==> src/rtl/debug_trace_buffer.sv <==
// Commit trace capture FIFO: samples up to CHANNELS writeback commits per cycle,
// freezes a configurable number of entries after a PC trigger, and drains FWFT.
module debug_trace_buffer #(
  parameter int CHANNELS    = 2,
  parameter int DEPTH       = 16,
  parameter int POST        = 8,
  parameter int FILTER_ZERO = 1
) (
  input  logic                      clock,
  input  logic                      reset,
  input  logic [32*CHANNELS-1:0]    io_debug_pc,
  input  logic [32*CHANNELS-1:0]    io_debug_wdata,
  input  logic [5*CHANNELS-1:0]     io_debug_waddr,
  input  logic [CHANNELS-1:0]       io_debug_wen,
  input  logic                      io_trig_en,
  input  logic [31:0]               io_trig_pc,
  input  logic                      io_clear,
  output logic                      io_out_valid,
  input  logic                      io_out_ready,
  output logic [31:0]               io_out_pc,
  output logic [31:0]               io_out_wdata,
  output logic [4:0]                io_out_waddr,
  output logic                      io_out_chan,
  output logic [$clog2(DEPTH):0]    io_count,
  output logic [15:0]               io_drop_count,
  output logic [1:0]                io_state
);

  localparam int AW = $clog2(DEPTH);
  localparam int CW = AW + 1;
  localparam int PW = CW + 1;

  typedef enum logic [1:0] {
    ST_RUN    = 2'b00,
    ST_TRIG   = 2'b01,
    ST_FROZEN = 2'b10
  } state_t;

  state_t          state_r, state_nxt_s;
  logic [PW-1:0]   post_r, post_nxt_s;

  logic [31:0]     mem_pc_r    [DEPTH];
  logic [31:0]     mem_wdata_r [DEPTH];
  logic [4:0]      mem_waddr_r [DEPTH];
  logic            mem_chan_r  [DEPTH];

  logic [AW-1:0]   wr_ptr_r, rd_ptr_r;
  logic [CW-1:0]   count_r;
  logic [15:0]     drop_r;

  logic            capture_s;
  logic [CW-1:0]   free_s;
  logic [CW-1:0]   acc_cnt_s;
  logic [CW-1:0]   drop_cnt_s;
  logic [CHANNELS-1:0] acc_vec_s;
  logic [AW-1:0]   acc_off_s [CHANNELS];
  logic            trig_hit_s;
  logic            pop_s;
  logic [16:0]     drop_sum_s;
  logic [15:0]     drop_nxt_s;

  // Space is measured before this cycle's pop, so a pop never frees room for a same-cycle push.
  assign capture_s  = (state_r != ST_FROZEN);
  assign free_s     = CW'(DEPTH) - count_r;
  assign pop_s      = (count_r != '0) && io_out_ready;
  assign drop_sum_s = {1'b0, drop_r} + 17'(drop_cnt_s);
  assign drop_nxt_s = drop_sum_s[16] ? 16'hFFFF : drop_sum_s[15:0];

  // Accept eligible channels in ascending order until space runs out; the rest are dropped.
  always_comb begin
    acc_cnt_s  = '0;
    drop_cnt_s = '0;
    acc_vec_s  = '0;
    trig_hit_s = 1'b0;
    for (int i = 0; i < CHANNELS; i++) begin
      acc_off_s[i] = acc_cnt_s[AW-1:0];
      if (capture_s && io_debug_wen[i] &&
          ((FILTER_ZERO == 0) || (io_debug_waddr[5*i +: 5] != 5'd0))) begin
        if (acc_cnt_s < free_s) begin
          acc_vec_s[i] = 1'b1;
          acc_cnt_s    = acc_cnt_s + CW'(1);
          trig_hit_s   = trig_hit_s | (io_debug_pc[32*i +: 32] == io_trig_pc);
        end else begin
          drop_cnt_s = drop_cnt_s + CW'(1);
        end
      end else begin
        acc_vec_s[i] = 1'b0;
      end
    end
  end

  // Capture state machine: next state and post-trigger countdown.
  always_comb begin
    state_nxt_s = state_r;
    post_nxt_s  = post_r;
    case (state_r)
      ST_RUN: begin
        if (io_trig_en && trig_hit_s) begin
          state_nxt_s = ST_TRIG;
          post_nxt_s  = PW'(POST);
        end else begin
          state_nxt_s = ST_RUN;
        end
      end
      ST_TRIG: begin
        if (PW'(acc_cnt_s) >= post_r) begin
          state_nxt_s = ST_FROZEN;
          post_nxt_s  = '0;
        end else begin
          post_nxt_s  = post_r - PW'(acc_cnt_s);
        end
      end
      ST_FROZEN: begin
        state_nxt_s = ST_FROZEN;
      end
      default: begin
        state_nxt_s = ST_RUN;
        post_nxt_s  = '0;
      end
    endcase
  end

  // State register; clear re-arms capture ahead of any trigger activity.
  always_ff @(posedge clock or negedge reset) begin
    if (!reset) begin
      state_r <= ST_RUN;
      post_r  <= '0;
    end else if (io_clear) begin
      state_r <= ST_RUN;
      post_r  <= '0;
    end else begin
      state_r <= state_nxt_s;
      post_r  <= post_nxt_s;
    end
  end

  // FIFO storage, pointers, occupancy and drop counter.
  always_ff @(posedge clock or negedge reset) begin
    if (!reset) begin
      wr_ptr_r <= '0;
      rd_ptr_r <= '0;
      count_r  <= '0;
      drop_r   <= 16'h0000;
      for (int k = 0; k < DEPTH; k++) begin
        mem_pc_r[k]    <= 32'h0000_0000;
        mem_wdata_r[k] <= 32'h0000_0000;
        mem_waddr_r[k] <= 5'd0;
        mem_chan_r[k]  <= 1'b0;
      end
    end else if (io_clear) begin
      wr_ptr_r <= '0;
      rd_ptr_r <= '0;
      count_r  <= '0;
      drop_r   <= 16'h0000;
    end else begin
      for (int i = 0; i < CHANNELS; i++) begin
        if (acc_vec_s[i]) begin
          mem_pc_r[wr_ptr_r + acc_off_s[i]]    <= io_debug_pc[32*i +: 32];
          mem_wdata_r[wr_ptr_r + acc_off_s[i]] <= io_debug_wdata[32*i +: 32];
          mem_waddr_r[wr_ptr_r + acc_off_s[i]] <= io_debug_waddr[5*i +: 5];
          mem_chan_r[wr_ptr_r + acc_off_s[i]]  <= 1'(i);
        end
      end
      wr_ptr_r <= wr_ptr_r + acc_cnt_s[AW-1:0];
      rd_ptr_r <= rd_ptr_r + (pop_s ? AW'(1) : AW'(0));
      count_r  <= count_r + acc_cnt_s - (pop_s ? CW'(1) : CW'(0));
      drop_r   <= drop_nxt_s;
    end
  end

  assign io_out_valid  = (count_r != '0);
  assign io_out_pc     = mem_pc_r[rd_ptr_r];
  assign io_out_wdata  = mem_wdata_r[rd_ptr_r];
  assign io_out_waddr  = mem_waddr_r[rd_ptr_r];
  assign io_out_chan   = mem_chan_r[rd_ptr_r];
  assign io_count      = count_r;
  assign io_drop_count = drop_r;
  assign io_state      = state_r;

endmodule

==> config.mk <==
export PLATFORM = asap7
export DESIGN_NAME = debug_trace_buffer
export DESIGN_NICKNAME = d
export VERILOG_FILES = /design/src/rtl/debug_trace_buffer.sv
export SDC_FILE = /design/constraint.sdc
export NUM_CORES = 2
export LEC_CHECK = 0
export ABC_CLOCK_PERIOD_IN_PS = 510
export CAP_MARGIN = 20
export CELL_PAD_IN_SITES_DETAIL_PLACEMENT = 0
export CELL_PAD_IN_SITES_GLOBAL_PLACEMENT = 1
export CORE_UTILIZATION = 53
export CORNER = TC
export CTS_BUF_LIST = BUFx4_ASAP7_75t_R BUFx8_ASAP7_75t_R
export DETAILED_ROUTE_END_ITERATION = 16
export DONT_BUFFER_PORTS = 1
export PLACE_DENSITY_LB_ADDON = 0.05
export SLEW_MARGIN = 15
export SYNTH_ARGS = -nofsm -noshare
export SYNTH_HDL_FRONTEND = slang
export SYNTH_SLANG_ARGS = --single-unit
==> constraint.sdc <==
# times in ps, capacitances in fF
create_clock -name clock -period 510 [get_ports clock]
set_input_delay 51 -clock clock [delete_from_list [all_inputs] [get_ports clock]]
set_output_delay 51 -clock clock [all_outputs]
set_load 10 [all_outputs]
==> results.py <==
metrics = {
    "sta": {
        "final-max-slew-violation-count": 6,
        "finalWorstSetupSlack_ps": -38.4,
        "max_freq_mhz": 1820,
        "fin_setup_tns_ps": -721,
        "grt_setup_unrepaired": "yes",
        "timing_worst_slew_pin_value_ps": 321,
        "final-hold-violation-count": 0,
        "fin_clk_skew_ps": 9.82,
        "report.final.setup_viol": 64,
        "timing.max_slew.rel_slack_pct": -0.289,
        "timing.final.crit_share_pct": 108,
        "post-route-min-period_ps": 548,
    },
    "grt": {
        "grt_pass1_wl_microns": 53100,
        "global_route_usage_over_all_layers_pct": 20.5,
        "via_count_of_the_first_global_routing_pass": 76100,
        "grt_max_degree": 235,
        "total_congestion_overflow": 0,
    },
    "synth": {
        "post_synthesis_cell_type_with_the_largest_combined_area": "DFFASRHQNx1_ASAP7_75t_R",
        "synth-seq-area-share_pct": 41.6,
        "postSynthRegisterBits": 1157,
        "synth-main-ff-cell": "DFFASRHQNx1_ASAP7_75t_R",
        "syn_area_sq_mm": 0.00106,
        "async_flop_share_pct": 100,
        "synthCells": 7692,
        "yosys.cell_types.count": 41,
        "synth_area_per_cell_sq_um": 0.137,
        "ys_top_cells_by_area": "DFFASRHQNx1_ASAP7_75t_R (42%), AO32x1_ASAP7_75t_R (12%), OAI22x1_ASAP7_75t_R (12%), OA211x2_ASAP7_75t_R (6.3%), BUFx2_ASAP7_75t_R (6.0%)",
        "synth.yosys.warnings": 1,
        "synth.top_cell.area_share_pct": 41.6,
    },
    "worst_setup_path": {
        "required_ps": 459,
        "critical_path.slowest_cell": "OA211x2_ASAP7_75t_R",
        "cpMostUsedCell": "BUFx6f_ASAP7_75t_R",
        "critical_path_class": "reg -> out",
        "critPathMaxStageDelay_ps": 95,
        "worst_r2r_endpoint": "mem_wdata_r[14]",
        "critPathArrivalTime_ps": 497,
        "critical_path.endpoint_type": "primary output",
        "timing.critical_path.from": "rd_ptr_r[1]",
        "reg2reg_slack_ps": 4,
        "cp_cell_sequence": "BUFx6f, BUFx6f, OA211x2, OR3x1, AND3x1, OR2x6",
        "critPathCapture": "io_out_pc[22]",
        "crit-reg2reg-launch": "io_count[4]",
        "setup_crit_start_kind": "register",
        "worst_r2r_path_depth": 11,
        "cp_max_fo": 87,
    },
    "floorplan": {
        "chipWidth_microns": 46.6,
        "core.rowCount": 164,
        "core_region_area_sq_mm": 0.00197,
        "die_h_microns": 46.6,
        "design.die.area_sq_mm": 0.00217,
        "initial_core_util_pct": 53.5,
        "top_level_ports": 271,
    },
    "placement": {
        "preCtsSetupSlack_ps": 28.9,
        "placedCellCount": 8489,
        "routabilityCongestion": 0.589,
        "numPortBuffers": 0,
        "post-dp-hpwl_microns": 20200,
    },
    "detailed_routing": {
        "route.final.wire_length_microns": 40100,
        "drt_pre_antenna_iters": 5,
        "drtAntennaViolNets": 0,
        "wirelength_m2_microns": 11300,
        "detail_route.iter0.violations": 3520,
        "detail_route.wl_per_cell_microns": 4.30,
        "detailroute.wirelength.m3_microns": 17800,
        "drt_drc_violations_left": 0,
        "via_count": 94600,
        "post_drt_via_cell_ratio": 10.1,
        "dr_wl_m4_microns": 9350,
    },
    "finish": {
        "fin_util_pct": 59.8,
        "final_cell_mix": "INVx1_ASAP7_75t_R (1366), DFFASRHQNx1_ASAP7_75t_R (1157), TIEHIx1_ASAP7_75t_R (1157)",
        "multi_input_comb_area_sq_um": 487,
        "sequential_cell_area_sq_um": 439,
        "post_route_cells_drive_above_1_share_pct": 21.0,
        "layout-area-overhead-vs-synth_pct": 11.8,
        "layout.cells.most_common": "INVx1_ASAP7_75t_R",
        "n_fill_cell": 11000,
        "num-nets-final": 9020,
        "antenna_cells": 0,
        "layout.cells.non_filler": 9330,
    },
    "power": {
        "report.power.total_w": 0.0126,
        "power.density_mw_per_mm2": 10700,
        "vdd.ir_drop.worst_v": 0.00423,
        "power_leakage_nw": 957,
    },
    "outcome": {
        "violations_in_the_final_reports": "slew limit, setup timing",
        "status": "complete, but fails checks",
    },
    "clock_network": {
        "cts.root.buffer_cell": "BUFx8_ASAP7_75t_R",
        "path_clk_slew_ps": 15,
        "cts-htree-levels": 4,
        "clock_tree_from_tritoncts": "built",
        "cts_num_sinks": 1157,
        "cts-buffers-inserted": 150,
        "cts-root-to-sink-buffers": 3,
        "worstSkewPairLatency_ps": 114,
    },
    "job": {
        "max-cap-violations": 0,
    },
    "hold_path": {
        "class_of_the_most_critical_hold_timing_path": "in -> async",
    },
}
[how the worst min path moves through the flow]
stage                             from               end  slack, ps  cells after the start
global placement                 reset  mem_wdata_r[456]         36                      0
finish                           reset  mem_wdata_r[204]          6                      5
floorplan                        reset       io_count[0]         30                      0
detailed placement               reset  mem_wdata_r[488]         35                      0
global route                     reset  mem_wdata_r[204]          3                      5
CTS                 io_debug_wdata[28]  mem_wdata_r[124]        0.2                      4
[critical path: cells and delay by family (launching register included)]
kind                   cells  cell delay (ps)
AO/OA/AOI/OAI              1               95
AND/OR/NAND/NOR            3               90
buffers and inverters      2               56
flip-flops                 1               60
[synthesized netlist by cell type, types with 13 or more instances]
library cell,n
AO22x1_ASAP7_75t_R,124
INVx1_ASAP7_75t_R,1371
BUFx2_ASAP7_75t_R,864
OR4x1_ASAP7_75t_R,25
OAI21x1_ASAP7_75t_R,15
AO21x1_ASAP7_75t_R,170
OR3x1_ASAP7_75t_R,294
OAI22x1_ASAP7_75t_R,834
NOR2x1_ASAP7_75t_R,14
BUFx4f_ASAP7_75t_R,13
OR2x2_ASAP7_75t_R,76
AND2x2_ASAP7_75t_R,45
BUFx6f_ASAP7_75t_R,17
AO22x2_ASAP7_75t_R,20
AOI22x1_ASAP7_75t_R,69
AND4x1_ASAP7_75t_R,19
BUFx3_ASAP7_75t_R,68
DFFASRHQNx1_ASAP7_75t_R,1157
XNOR2x2_ASAP7_75t_R,15
NAND2x1_ASAP7_75t_R,587
OA211x2_ASAP7_75t_R,566
AO32x1_ASAP7_75t_R,1045
AND3x1_ASAP7_75t_R,160
OA21x2_ASAP7_75t_R,20
XOR2x2_ASAP7_75t_R,54
[stage by stage]
step | hold slack [ps] | cell area (sq um)
after floorplan | 29.8 | 1110
after global routing | 2.60 | 1180
after CTS | 0.173 | 1150
final | 6.34 | 1180
after global placement | 36.3 | 1070
after detailed placement | 35.5 | 1070
[sequential cells by signal (all words and copies together) (netlist names)]
| signal | cells |
|---|---|
| mem_wdata_r | 512 |
| mem_waddr_r | 80 |
| rd_ptr_r | 4 |
| wr_ptr_r | 4 |
| io_state | 2 |
| mem_chan_r | 16 |
| post_r | 6 |
| io_count | 5 |
| mem_pc_r | 512 |
| io_drop_count | 16 |
[cells by family after synthesis]
family                   Yosys count  synth area share (%)
AND/OR/NAND/NOR                 1236                  10.4
AO/OA/AOI/OAI                   2881                  34.1
XOR/XNOR                          69                  1.05
flip-flops                      1157                  41.6
adder cells (fa/ha/maj)            4                0.0774
buffers and inverters           2344                  12.8
other                              1               0.00415
[report_power, final]
group | switching (W) | total, W | internal [W]
clock network | 0.00102 | 0.00239 | 0.00137
registers | 0.000652 | 0.00434 | 0.00369
logic | 0.00322 | 0.00585 | 0.00263
[what timing repair did]
action,CTS,global route
endpoints found under the hold margin,1448,0
setup buffers,4,37
endpoints found under the setup margin,69,70
pin swaps,20,132
hold buffers,512,0
gates cloned,1,43
[layer usage]
layer  track usage (%)  vias up  part of all wire [%]
M7              0.0611        -                 0.035
M1                   -    29100                     -
M5                4.52       91                   3.5
M2                46.9    51800                    28
M4                12.3     1285                    23
M3                37.8    12400                    44
M6               0.482        6                  0.36
[cell type report]
cell class,count,share of cell area [%]
inverters,1374,5.13
flip-flops and latches,1157,37.2
multi-input cells,4190,41.3
repair buffers,809,7.94
clock inverters,4,0.0222
well taps,411,1.02
clock buffers,228,3.12
tie cells,1157,4.29
(Power assumes the default switching activity.)
